### src/rtl/comfort_ctrl_param.sv
// Occupancy-aware climate/lighting controller for one zone with hysteresis, vacancy timeout and minimum run time.
// Optional setback control while vacant is enabled by defining COMFORT_ECO_EN.
module comfort_ctrl_param #(
  parameter int SENSE_W     = 8,
  parameter int T_LOW       = 15,
  parameter int T_HIGH      = 30,
  parameter int T_HYST      = 2,
  parameter int LUX_LOW     = 15,
  parameter int LUX_HYST    = 2,
  parameter int VACANCY_CYC = 1000,
  parameter int MIN_RUN_CYC = 100,
  parameter int ECO_DELTA   = 5
) (
  input  logic               clk,
  input  logic               reset,
  input  logic               sample_valid_i,
  input  logic               motion_i,
  input  logic [SENSE_W-1:0] temp_i,
  input  logic [SENSE_W-1:0] lux_i,
  output logic               heater_o,
  output logic               cooler_o,
  output logic               light_high_o,
  output logic               occupied_o,
  output logic [1:0]         state_o
);

  localparam int VW = $clog2(VACANCY_CYC + 1);
  localparam int RW = $clog2(MIN_RUN_CYC + 1);

  if ((T_LOW + T_HYST >= T_HIGH - T_HYST) || (ECO_DELTA < 0) ||
      (VACANCY_CYC < 1) || (MIN_RUN_CYC < 1)) begin : g_bad_params
    $error("comfort_ctrl_param: illegal parameter combination");
  end

  typedef enum logic [1:0] {
    VACANT = 2'd0,
    IDLE   = 2'd1,
    HEAT   = 2'd2,
    COOL   = 2'd3
  } state_t;

  state_t            state_q, state_d;
  logic [SENSE_W-1:0] temp_q, temp_d, lux_q, lux_d;
  logic [VW-1:0]     vac_cnt_q, vac_cnt_d;
  logic [RW-1:0]     run_cnt_q, run_cnt_d;
  logic              occ_q, occ_d, light_q, light_d;
  logic              heat_done, cool_done;
  int                t_val, l_val;

  always_ff @(posedge clk or posedge reset) begin
    if (reset) begin
      state_q   <= VACANT;
      temp_q    <= SENSE_W'((T_LOW + T_HIGH) / 2);
      lux_q     <= '1;
      vac_cnt_q <= '0;
      run_cnt_q <= '0;
      occ_q     <= 1'b0;
      light_q   <= 1'b0;
    end else begin
      state_q   <= state_d;
      temp_q    <= temp_d;
      lux_q     <= lux_d;
      vac_cnt_q <= vac_cnt_d;
      run_cnt_q <= run_cnt_d;
      occ_q     <= occ_d;
      light_q   <= light_d;
    end
  end

  // Sensor capture and occupancy timer; motion wins over expiry.
  always_comb begin
    temp_d    = sample_valid_i ? temp_i : temp_q;
    lux_d     = sample_valid_i ? lux_i  : lux_q;
    occ_d     = occ_q;
    vac_cnt_d = vac_cnt_q;
    if (motion_i) begin
      occ_d     = 1'b1;
      vac_cnt_d = VW'(VACANCY_CYC - 1);
    end else if (vac_cnt_q == '0) begin
      occ_d = 1'b0;
    end else begin
      vac_cnt_d = vac_cnt_q - 1'b1;
    end
  end

  always_comb begin
    state_d   = state_q;
    run_cnt_d = (run_cnt_q != '0) ? run_cnt_q - 1'b1 : '0;
    t_val     = int'(temp_q);
`ifdef COMFORT_ECO_EN
    heat_done = occ_q ? (t_val >= T_LOW + T_HYST)  : (t_val >= T_LOW - ECO_DELTA + T_HYST);
    cool_done = occ_q ? (t_val <= T_HIGH - T_HYST) : (t_val <= T_HIGH + ECO_DELTA - T_HYST);
`else
    heat_done = !occ_q || (t_val >= T_LOW + T_HYST);
    cool_done = !occ_q || (t_val <= T_HIGH - T_HYST);
`endif
    case (state_q)
      VACANT: begin
        if (occ_q) state_d = IDLE;
`ifdef COMFORT_ECO_EN
        else if (t_val < T_LOW - ECO_DELTA)  state_d = HEAT;
        else if (t_val > T_HIGH + ECO_DELTA) state_d = COOL;
`endif
      end
      IDLE: begin
        if (!occ_q)              state_d = VACANT;
        else if (t_val < T_LOW)  state_d = HEAT;
        else if (t_val > T_HIGH) state_d = COOL;
      end
      HEAT: if (run_cnt_q == '0 && heat_done) state_d = occ_q ? IDLE : VACANT;
      COOL: if (run_cnt_q == '0 && cool_done) state_d = occ_q ? IDLE : VACANT;
      default: state_d = VACANT;
    endcase
    // Minimum run time starts on the edge that enters an active state.
    if ((state_d == HEAT || state_d == COOL) && state_d != state_q)
      run_cnt_d = RW'(MIN_RUN_CYC - 1);
  end

  always_comb begin
    light_d = light_q;
    l_val   = int'(lux_q);
    if (!occ_q)                            light_d = 1'b0;
    else if (l_val < LUX_LOW)              light_d = 1'b1;
    else if (l_val >= LUX_LOW + LUX_HYST)  light_d = 1'b0;
  end

  assign heater_o     = (state_q == HEAT);
  assign cooler_o     = (state_q == COOL);
  assign light_high_o = light_q;
  assign occupied_o   = occ_q;
  assign state_o      = state_q;

endmodule
### config.mk
export PLATFORM = asap7
export DESIGN_NAME = comfort_ctrl_param
export DESIGN_NICKNAME = d
export VERILOG_FILES = /design/src/rtl/comfort_ctrl_param.sv
export SDC_FILE = /design/constraint.sdc
export NUM_CORES = 1
export LEC_CHECK = 0
export CORE_ASPECT_RATIO = 1.25
export CORE_MARGIN = 1
export CORE_UTILIZATION = 35
export CORNER = BC
export CTS_CLUSTER_DIAMETER = 8
export CTS_CLUSTER_SIZE = 30
export DETAILED_ROUTE_END_ITERATION = 7
export DONT_BUFFER_PORTS = 1
export GPL_ROUTABILITY_DRIVEN = 0
export PLACE_DENSITY = 0.61
export SYNTH_ARGS = -nofsm -noshare
export SYNTH_HDL_FRONTEND = slang
export SYNTH_SLANG_ARGS = --single-unit
export TNS_END_PERCENT = 10
### constraint.sdc
# times in ps, capacitances in fF
create_clock -name clk -period 490 [get_ports clk]
set_clock_uncertainty 15 [all_clocks]
set_input_delay 49 -clock clk [delete_from_list [all_inputs] [get_ports clk]]
set_output_delay 49 -clock clk [all_outputs]
set_load 2 [all_outputs]
# Word-level counts from Yosys, hierarchy flattened
# Index checks and enable logic that the tools add are counted.
[op_classes]
reduce_logical = 12
order_cmp = 6
eq_ne = 8
add_sub_neg = 2
muxes = 17
[op_table]
columns = ["operator", "n"]
rows = [
  ["10-bit two-way mux", 2],
  ["8-bit by 5-bit greater-or-equal comparator with 1-bit output (second input constant)", 2],
  ["8-bit by 4-bit less-than comparator with 1-bit output (second input constant)", 2],
  ["7-bit two-way mux", 2],
  ["2-bit two-way mux", 6],
  ["10-bit logical NOT", 1],
  ["10-bit by 1-bit subtractor with 10-bit output (second input constant)", 1],
  ["2-bit equality test (second input constant)", 4],
  ["8-bit by 5-bit > comparator with 1-bit output (second input constant)", 1],
  ["8-bit by 5-bit <= comparator with 1-bit output (second input constant)", 1],
  ["2-bit case mux with 4 select lines", 1],
  ["7-bit logical NOT", 1],
  ["7-bit nonzero test", 1],
  ["7-bit by 1-bit subtractor with 7-bit output (second input constant)", 1],
  ["1-bit two-way mux", 6],
  ["1-bit logical AND", 3],
  ["1-bit logical OR", 3],
  ["3-bit by 1-bit != test with 1-bit output (second input constant)", 1],
  ["2-bit by 1-bit equality test with 1-bit output (second input constant)", 1],
  ["2-bit logical NOT", 1],
  ["2-bit != test", 1],
  ["2-bit != test (second input constant)", 1],
  ["2-bit nonzero test", 1],
  ["1-bit logical NOT", 1],
]
[word_totals]
inputBits = 20
reg_bits = 37
output_inout_bits = 6
elab_cells = 52

# Depth between registers and ports, before layout
# Gate-level depths: netlist (run 1).
[logic_depth]
ltp_word = 9
depth_mapped = 4
depth_no_buf = 4

# Worst setup path after synthesis (run 1)
# No wires, ideal clock.
[synth_path]
path_type = "flip-flop to flip-flop"
start = "register vac_cnt_q[1]"
end = "register vac_cnt_q[8]"
setup_time_ps = 14.5
arrival_ps = 146.4
path_stages_with_launch = 5
n_path_buf = 0
required_ps = 460.5
slack_ps = 314.1
synth_period_minus_slack_ps = 175.9
path_cell_list = "DFFASRHQNx1 > AND3x2 > AND4x1 > AND3x1 > OR3x2"
[synth_between]
elab_chain_cells = 3
word_cells_on_any_way = 5
classes_between = "add/sub (1); eq/ne (1); mux (2); reduce/logical (1)"
[synth_lines]
columns = ["element", "line", "source"]
rows = [
  ["start: declaration", "44", "logic [VW-1:0] vac_cnt_q, vac_cnt_d;"],
  ["start signal: assignment", "63", "vac_cnt_q <= vac_cnt_d;"],
  ["10-bit by 1-bit subtractor with 10-bit output", "82", "vac_cnt_d = vac_cnt_q - 1'b1;"],
  ["10-bit two-way mux", "79", "end else if (vac_cnt_q == '0) begin"],
  ["10-bit two-way mux", "76", "if (motion_i) begin"],
]
# Parallel ways exist; a longest one is shown, timed or not. The select of a mux whose other input is x is not followed.
# A chain may end at the register's enable or synchronous reset.

# Worst setup path after layout (run 1)
[layout_path]
start = "register state_q[1], in the netlist state_o[1]"
end = "output port heater_o"
[layout_between]
elab_chain_cells = 1
[layout_lines]
columns = ["element", "line", "source"]
rows = [
  ["start: declaration", "42", "state_t state_q, state_d;"],
  ["start signal: assignment", "60", "state_q <= state_d;"],
  ["2-bit equality test", "127", "assign heater_o = (state_q == HEAT);"],
  ["end: declaration", "20", "output logic heater_o,"],
]
# No other way between the ends.

==> flow_summary.json, run 1 <==
{
  "grt_max_degree": 38,
  "timing.critical_path.required_ps": 426,
  "io_buffers": 0,
  "timing.setup.tns_ps": 0,
  "cpPeakStageDelay_ps": 57,
  "grt_pass1_wl_um": 718,
  "critical_path_arrival_ps": 147,
  "number_of_detailed_routing_iterations_run_before_antenna_repair": 4,
  "yosysSeqAreaShare_pct": 52.86,
  "worst_setup_path_end_kind": "output pin",
  "cpMaxStageDelayCell": "DFFASRHQNx1",
  "routed_via_density": 5.703,
  "yosys_register_bits": 37,
  "grt_pass1_vias": 1627,
  "share_of_the_synthesized_area_in_the_top_cell_type_pct": 52.86,
  "hold-path-cell-count": 2,
  "start_util_pct": 36.36,
  "start_kind": "flop",
  "critPathMaxFanout": 5,
  "clock_tree_from_tritoncts": "done",
  "critical_path_cell_list": "INVx1 -> AND2x2",
  "cts_setup_buffers": 0,
  "clock-root-buffer": "BUFx2",
  "final.hold.worst_slack_ps": 6.027,
  "finalSetupViolations": 0,
  "routed_via_count": 1688,
  "htree_num_levels": 2,
  "final_antenna_net_count": 0,
  "tritoncts.num_buffers": 5,
  "holdCritPathClass": "primary input to flop",
  "floorplan.io_pins": 26,
  "maxSlewViolCount": 0,
  "power.leakage_nw": 14.82,
  "grt.overflow.total": 0,
  "postSynthAreaPerCell_um2": 0.1589,
  "layout-drive-gt1-share_pct": 27.88,
  "number_of_warnings_issued_by_yosys": 1,
  "async_reset_ff_share_pct": 100.0,
  "maxSlewHeadroom_pct": 21.69,
  "die_height_um": 11.73,
  "syn_inst_count": 167,
  "maxClockFrequency_ghz": 4.735,
  "die_area_um2": 114.8,
  "wirelength_um": 426,
  "detailedPlacementHpwl_um": 304.4,
  "clkSlewWorstSetupHoldPaths_ps": 26,
  "finalWorstPathRequiredPeriod_ps": 211.2,
  "worst-setup-path-type": "flop to output pin",
  "cellPowerDensity_mw_per_mm2": 9816,
  "die_w_um": 9.787,
  "drt_iter0_drc": 43,
  "synth_largest_area_cell": "DFFASRHQNx1",
  "synthFlopType": "DFFASRHQNx1",
  "vdd.ir_drop.worst_v": 0.001905,
  "ctsHoldBuffers": 17,
  "yosys-top-cells-area": "DFFASRHQNx1 (53%), OA21x2 (7.7%), NAND2x1 (6.6%), AND3x1 (3.3%), AO21x1 (3.3%)",
  "maxCapViolations": 0,
  "post_cts_resized": 0,
  "rows": 35,
  "clk-insertion-delay-late_ps": 39,
  "grt_util_all_layers_pct": 4.794,
  "run_status": "finished clean",
  "hold_viol_final": 0,
  "syn-cell-area_um2": 26.54,
  "max_slew.worst_pin.slew_ps": 250.6,
  "unrepaired_setup_endpoints_after_global_routing": "no",
  "synthTopCellsByCount": "DFFASRHQNx1 (37), NAND2x1 (20), OA21x2 (20), INVx1 (12)",
  "cts_sinks": 37,
  "final_nets": 245,
  "cts_buffer_depth": 2,
  "synthDistinctLibCells": 26,
  "insertedDiodeCount": 0,
  "drc_errors": 0,
  "worst_case_reg_to_reg_path_depth": 4,
  "core_area_um2": 72.97,
  "post-route-period-util_pct": 43.10,
  "route.detailed.wl_per_inst_um": 1.439,
  "post-synth-top-count-cell": "DFFASRHQNx1",
  "area_delta_synth_final_pct": 20.33
}
-- metal layers --
layer	routed length (um)	track usage, %	vias to the layer above	part of all wire [%]
M5	12	1.620	0	2.8
M3	212	9.525	59	50
M7	0	0	-	0
M1	-	-	658	-
M4	39	2.486	11	9.2
M2	162	9.888	960	38
M6	0	0	0	0
-- worst paths after layout --
path,startpoint,slack [ps],to
min,lux_i[2],6,lux_q[2]
max,state_o[1],279,heater_o
min in group asynchronous,reset,44,vac_cnt_q[8]
min reg2reg,run_cnt_q[6],28,run_cnt_q[6]
max in group asynchronous,reset,333,temp_q[4]
max reg2reg,run_cnt_q[0],302,state_o[0]
-- worst max-delay path: cells and delay by family (launching register included) --
family | cells | cell delay, ps
DFF | 1 | 57
buffers and inverters | 1 | 27
and+or+nand+nor | 1 | 24
-- flip-flops by register name (all words and copies together), names as in the netlist --
register / cells
state_o: 2
vac_cnt_q: 10
light_high_o: 1
temp_q: 8
occupied_o: 1
lux_q: 8
run_cnt_q: 7
-- kinds of logic (layout without fill, tap and decap cells) --
group / count (synthesis) / in the layout / share of synthesized area, %
compound gates: 45 / 45 / 18.13
simple gates: 64 / 64 / 22.97
flops: 37 / 37 / 52.86
other cells: 1 / 37 / 0.1648
buf+inv: 15 / 38 / 2.802
xor+xnor: 5 / 5 / 3.077
-- metrics by stage --
stage          total power [mW]  setup slack, ps  instances  util, %  area [um^2]
6_report                 0.3134            278.8        296    43.76        31.93
5_1_grt                  0.3242            271.1        296    43.76        31.93
4_1_cts                  0.3145            277.4        295    43.66        31.86
3_5_place_dp             0.2477            287.3        270    41.02        29.93
3_3_place_gp             0.2465            289.0        270    41.02        29.93
2_1_floorplan            0.2381            314.1        203        -        28.11
-- final cells by class --
cell class | count | area (um^2)
well taps | 70 | 2.041
clock inverters | 1 | 0.07290
multi-input cells | 114 | 11.72
inverters | 12 | 0.5249
fillers | 372 | 41.04
flip-flops and latches | 37 | 14.03
clock buffers | 7 | 0.6124
repair buffers | 18 | 1.312
tie cells | 37 | 1.618
-- power breakdown --
part           internal, mW  leakage (nW)  total (mW)  switching, mW
Clock                0.0267         0.462      0.0657         0.0390
Sequential            0.126          4.49       0.153         0.0264
Combinational        0.0509          9.87      0.0949         0.0440
-- layout by cell type (no fill, tap or decap), drive strengths merged --
cell type	synthesis	layout
XOR2	1	1
XNOR2	4	4
OAI21	6	6
TIEHI	1	37
BUF	3	25
AOI21	3	3
NAND3	3	3
INV	12	13
AO221	1	1
OA21	20	20
OA211	3	3
OR3	8	8
NAND2	21	21
DFFASRHQN	37	37
AND4	8	8
OR4	3	3
NOR2	4	4
AND2	5	5
AOI211	2	2
AND3	12	12
AO21	10	10
Power figures use the tool's default switching activity.
==> run 2, diff against run 1 <==
ABC_AREA = 1   (was not set)
clock period = 216 ps   (was 490 ps; I/O delays follow)
==> flow_summary.json, run 2 <==
{
  "run_status": "finished clean",
  "crit-reg2reg-capture": "run_cnt_q[3]",
  "critPathMaxFanout": 4,
  "core_area_um2": 77.16,
  "rows": 36,
  "yosys_register_bits": 37,
  "worst-setup-path-type": "flop to flop",
  "cp.buffers_inverters": 2,
  "maxSlewHeadroom_pct": 65.31,
  "insertedDiodeCount": 0,
  "clkSlewWorstSetupHoldPaths_ps": 29,
  "grt_pass1_wl_um": 837,
  "yosys-top-cells-area": "DFFASRHQNx1 (50%), NOR2x1 (9.1%), AO21x1 (7.2%), OAI21x1 (5.8%), AOI21x1 (4.2%)",
  "cpMaxStageDelayCell": "DFFASRHQNx1",
  "start_kind": "flop",
  "floorplan.io_pins": 26,
  "synthDistinctLibCells": 25,
  "syn_inst_count": 178,
  "route.detailed.wl_per_inst_um": 1.351,
  "drc_errors": 0,
  "synthFlopType": "DFFASRHQNx1",
  "rrSetupSlack_ps": 24,
  "io_buffers": 0,
  "start_util_pct": 36.24,
  "unrepaired_setup_endpoints_after_global_routing": "no",
  "path_delay_family": "simple AND/OR/NAND/NOR gates",
  "clock-root-buffer": "BUFx2",
  "max_slew.worst_pin.slew_ps": 111.0,
  "async_reset_ff_share_pct": 100.0,
  "rr_startpoint": "temp_q[7]",
  "synth_largest_area_cell": "DFFASRHQNx1",
  "fin_total_pwr_uw": 778.5,
  "grt_max_degree": 38,
  "most_used_cells_in_the_layout_excluding_fill_and_tap_cells": "BUFx2 (77), DFFASRHQNx1 (37), TIEHIx1 (37)",
  "final_antenna_net_count": 0,
  "drt_iter0_drc": 25,
  "cellPowerDensity_mw_per_mm2": 20630,
  "largest_registers": "vac_cnt_q: 10 flops, lux_q: 8 flops, temp_q: 8 flops",
  "stdcell_area_um2": 37.73,
  "largest_register_ffs": 10,
  "layout-drive-gt1-share_pct": 36.86,
  "cts_setup_buffers": 0,
  "maxClockFrequency_ghz": 5.201,
  "worst_case_reg_to_reg_path_depth": 8,
  "worstSetupPathDepth": 8,
  "path_common_cell": "NAND2x2",
  "place_area_um2": 31.61,
  "routed_via_count": 1923,
  "clk-insertion-delay-late_ps": 40,
  "finalWorstPathRequiredPeriod_ps": 192.3,
  "vdd.ir_drop.worst_v": 0.004406,
  "die_area_um2": 119.9,
  "maxCapViolations": 0,
  "postSynthAreaPerCell_um2": 0.1571,
  "post-synth-top-count-cell": "DFFASRHQNx1",
  "worst_setup_path_end_kind": "flop",
  "cts_sinks": 37,
  "final_common_cell": "BUFx2",
  "routed_via_density": 5.268,
  "timing.critical_path.required_ps": 227,
  "hold_viol_final": 0,
  "grt_pass1_vias": 1978,
  "area_delta_synth_final_pct": 34.93,
  "share_of_the_synthesized_area_in_the_top_cell_type_pct": 50.16,
  "regMostFlops": "vac_cnt_q",
  "tritoncts.num_buffers": 5,
  "yosysSeqAreaShare_pct": 50.16,
  "critical_path_cell_list": "AND3x4 -> NAND2x2 -> INVx2 -> NAND2x2 -> INVx2 -> OAI21x1 -> NAND2x2 -> NOR2x1",
  "grt_util_all_layers_pct": 5.451,
  "critical_path_arrival_ps": 204,
  "clock_tree_from_tritoncts": "done",
  "number_of_detailed_routing_iterations_run_before_antenna_repair": 2,
  "preCtsSetupSlack_ps": 30.40,
  "synthTopCellsByCount": "DFFASRHQNx1 (37), NOR2x1 (29), AO21x1 (23), OAI21x1 (14), INVx1 (13)",
  "timing.final.ws_setup_ps": 23.75,
  "die_w_um": 9.994,
  "maxSlewViolCount": 0,
  "power.leakage_nw": 17.77,
  "timing.setup.tns_ps": 0,
  "holdCritPathClass": "primary input to async pin",
  "grt.overflow.total": 0,
  "syn-cell-area_um2": 27.96,
  "detailedPlacementHpwl_um": 307.2,
  "finalSetupViolations": 0,
  "wirelength_um": 493,
  "htree_num_levels": 2,
  "die_height_um": 11.99,
  "cts_buffer_depth": 2,
  "cpPeakStageDelay_ps": 50,
  "number_of_warnings_issued_by_yosys": 1,
  "final_cell_utilization_of_the_core_pct": 48.90,
  "post-route-period-util_pct": 89.01,
  "final_nets": 312
}
-- run 2: area by class of cell --
| class | instances | area, um^2 |
|---|---|---|
| clock buffers | 7 | 0.7727 |
| inverters | 16 | 0.7436 |
| tie cells | 37 | 1.618 |
| flip-flops and latches | 37 | 14.03 |
| repair buffers | 75 | 5.511 |
| multi-input cells | 120 | 12.86 |
| well taps | 72 | 2.100 |
| fillers | 381 | 39.42 |
| clock inverters | 1 | 0.1021 |
-- run 2: timing repair --
action / in CTS / in global routing
endpoints found under the hold margin: 63 / 0
gates resized for setup: 0 / 0
hold buffers: 72 / 0
-- run 2: cells by family (layout without fill, tap and decap cells) --
kind of cell	after synthesis	count (layout)	synth area share, %
flops	37	37	50.16
simple gates	64	64	24.04
buf+inv	20	99	3.702
compound gates	49	49	17.94
other cells	1	37	0.1564
xor+xnor	7	7	4.015
-- run 2: layer usage --
| metal | vias to the layer above | GRT usage (%) | wire length (um) |
|---|---|---|---|
| M1 | 771 | - | - |
| M2 | 1058 | 10.25 | 171 |
| M3 | 71 | 11.97 | 268 |
| M4 | 23 | 1.635 | 26 |
| M5 | 0 | 2.531 | 27 |
| M6 | 0 | 0 | 0 |
| M7 | - | 0 | 0 |
-- run 2: worst register-to-register path, stage by stage, from the launching register on --
cell         delay, ps
DFFASRHQNx1         50
AND3x4              29
NAND2x2             11
INVx2                8
NAND2x2             12
INVx2                7
OAI21x1             23
NAND2x2             14
NOR2x1               9
-- run 2: stage by stage --
| step | hold WS [ps] | cells |
|---|---|---|
| 6_report | 3.001 | 365 |
| 5_1_grt | 3.395 | 365 |
| 4_1_cts | 4.086 | 365 |
| 3_5_place_dp | 6.890 | 285 |
| 3_3_place_gp | 6.919 | 285 |
| 2_1_floorplan | 8.900 | 214 |
-- run 2: power by group --
group	internal, mW	switching, mW
combinational	0.132	0.147
clock	0.0873	0.0925
sequential	0.275	0.0444
total	0.494	0.284
-- run 2: worst max-delay path by stage --
stage	from	end	slack, ps
3_3_place_gp	run_cnt_q[0]	state_o[1]	32
5_1_grt	temp_q[7]	run_cnt_q[2]	18
2_1_floorplan	temp_q[7]	run_cnt_q[2]	36
6_report	temp_q[7]	run_cnt_q[3]	24
4_1_cts	temp_q[7]	run_cnt_q[3]	24
3_5_place_dp	temp_q[7]	run_cnt_q[3]	30
==> run 3, diff against run 2 <==
==> constraint.sdc (replaced) <==
# times in ps, capacitances in fF
create_clock -name clk -period 216 [get_ports clk]
set_clock_uncertainty 15 [all_clocks]
set_input_delay 32.4 -clock clk [delete_from_list [all_inputs] [get_ports clk]]
set_output_delay 32.4 -clock clk [all_outputs]
set_load 2 [all_outputs]
==> flow_summary.json, run 3 (synthesis gave the netlist of run 2 again) <==
{
  "clkSlewWorstSetupHoldPaths_ps": 29,
  "start_kind": "flop",
  "finalWorstPathRequiredPeriod_ps": 192.3,
  "critical_path_cell_list": "OR4x2 -> NAND2x2 -> INVx2 -> OAI21x1 -> NAND2x2 -> NOR2x1",
  "vdd.ir_drop.worst_v": 0.004623,
  "clock_tree_from_tritoncts": "done",
  "path_common_cell": "NAND2x2",
  "cellPowerDensity_mw_per_mm2": 21130,
  "power.leakage_nw": 16.93,
  "unrepaired_setup_endpoints_after_global_routing": "no",
  "holdCritPathClass": "primary input to async pin",
  "grt_pass1_vias": 1827,
  "worst-setup-path-type": "flop to flop",
  "critical_path_arrival_ps": 203,
  "final_antenna_net_count": 0,
  "detailedPlacementHpwl_um": 309.4,
  "grt.overflow.total": 0,
  "worst_setup_path_end_kind": "flop",
  "regMostFlops": "vac_cnt_q",
  "rows": 36,
  "maxSlewHeadroom_pct": 67.79,
  "clk-insertion-delay-late_ps": 40,
  "wirelength_um": 457,
  "grt_max_degree": 38,
  "clock-root-buffer": "BUFx2",
  "number_of_detailed_routing_iterations_run_before_antenna_repair": 3,
  "floorplan.io_pins": 26,
  "cts_setup_buffers": 0,
  "ctsHoldBuffers": 53,
  "rrSetupSlack_ps": 24,
  "most_used_cells_in_the_layout_excluding_fill_and_tap_cells": "BUFx2 (59), DFFASRHQNx1 (37), TIEHIx1 (37)",
  "insertedDiodeCount": 0,
  "run_status": "finished clean",
  "largest_register_ffs": 10,
  "cpMaxStageDelayCell": "DFFASRHQNx1",
  "routed_via_count": 1839,
  "detailroute.wirelength.m3_um": 238,
  "die_height_um": 11.99,
  "critPathLaunch": "temp_q[2]",
  "route.detailed.wl_per_inst_um": 1.317,
  "maxCapViolations": 0,
  "largest_registers": "vac_cnt_q: 10 flops, lux_q: 8 flops, temp_q: 8 flops",
  "fin_total_pwr_uw": 769.5,
  "post-route-period-util_pct": 89.03,
  "layout-drive-gt1-share_pct": 32.73,
  "wl_m4_um": 30,
  "length_of_routed_wiring_on_m2_um": 166,
  "htree_num_levels": 2,
  "max_slew.worst_pin.slew_ps": 103.1,
  "rr_startpoint": "temp_q[2]",
  "die_w_um": 9.994,
  "cts_sinks": 37,
  "timing.critical_path.required_ps": 227,
  "hold_viol_final": 0,
  "final_nets": 294,
  "post_cts_resized": 0,
  "timing.setup.tns_ps": 0,
  "maxClockFrequency_ghz": 5.200,
  "grt_pass1_wl_um": 799,
  "area_delta_synth_final_pct": 30.24,
  "grt_util_all_layers_pct": 5.085,
  "finalSetupViolations": 0,
  "final_common_cell": "BUFx2",
  "start_util_pct": 36.24,
  "maxSlewViolCount": 0,
  "fillerInstances": 400,
  "cts_buffer_depth": 2,
  "core_area_um2": 77.16,
  "routed_via_density": 5.300,
  "io_buffers": 0,
  "drt_iter0_drc": 28,
  "cpPeakStageDelay_ps": 54,
  "critPathMaxFanout": 4,
  "final.hold.worst_slack_ps": 1.953,
  "drc_errors": 0,
  "die_area_um2": 119.9,
  "tritoncts.num_buffers": 5
}
-- run 3: changes by cell type in the layout (fill, tap and decap cells not counted) --
cell,delta
BUFx2,-18
-- run 3: critical path: cells and delay by family (launching register included) --
family / cells / cell delay [ps]
compound gates: 1 / 23
buf+inv: 1 / 6
flops: 1 / 54
simple gates: 4 / 78
-- run 3: metal layers --
layer,vias up,global-route usage [%],part of all wire (%)
M1,735,-,-
M2,1016,10.35,36
M3,70,10.69,52
M4,18,1.465,6.6
M5,0,2.223,4.8
M6,0,0,0
M7,-,0,0
-- run 3: path summary, 6_finish.rpt --
path                                endpoint  cells after the start
max in group asynchronous           lux_q[1]                      3
worst max register to register  run_cnt_q[3]                      6
worst min register to register  vac_cnt_q[8]                      1
worst max-delay path            run_cnt_q[3]                      6
worst min-delay path            vac_cnt_q[6]                      3
min in group clk                vac_cnt_q[6]                      4
-- run 3: layout make-up --
cell class	count	area [um^2]	share of cell area (%)
Clock buffer	7	0.7727	2.122
Clock inverter	1	0.1021	0.2802
Inverter	16	0.7436	2.042
Multi-Input combinational cell	120	12.86	35.31
Sequential cell	37	14.03	38.51
Tap cell	72	2.100	5.765
Tie cell	37	1.618	4.444
Timing Repair Buffer	57	4.199	11.53
-- run 3: power breakdown --
part           switching [mW]  internal (mW)  total (mW)
registers              0.0440          0.275       0.319
clock network          0.0907         0.0874       0.178
logic                   0.146          0.127       0.272
-- run 3: metrics by stage --
| stage | instance area [um^2] | setup slack (ps) | utilization (%) | std cells |
|---|---|---|---|---|
| 6_report | 36.42 | 23.70 | 47.20 | 347 |
| 3_3_place_gp | 31.61 | 32.15 | 40.97 | 285 |
| 3_5_place_dp | 31.61 | 29.62 | 40.97 | 285 |
| 2_1_floorplan | 29.54 | 35.79 | - | 214 |
| 4_1_cts | 36.35 | 24.07 | 47.11 | 346 |
| 5_1_grt | 36.42 | 15.38 | 47.20 | 347 |
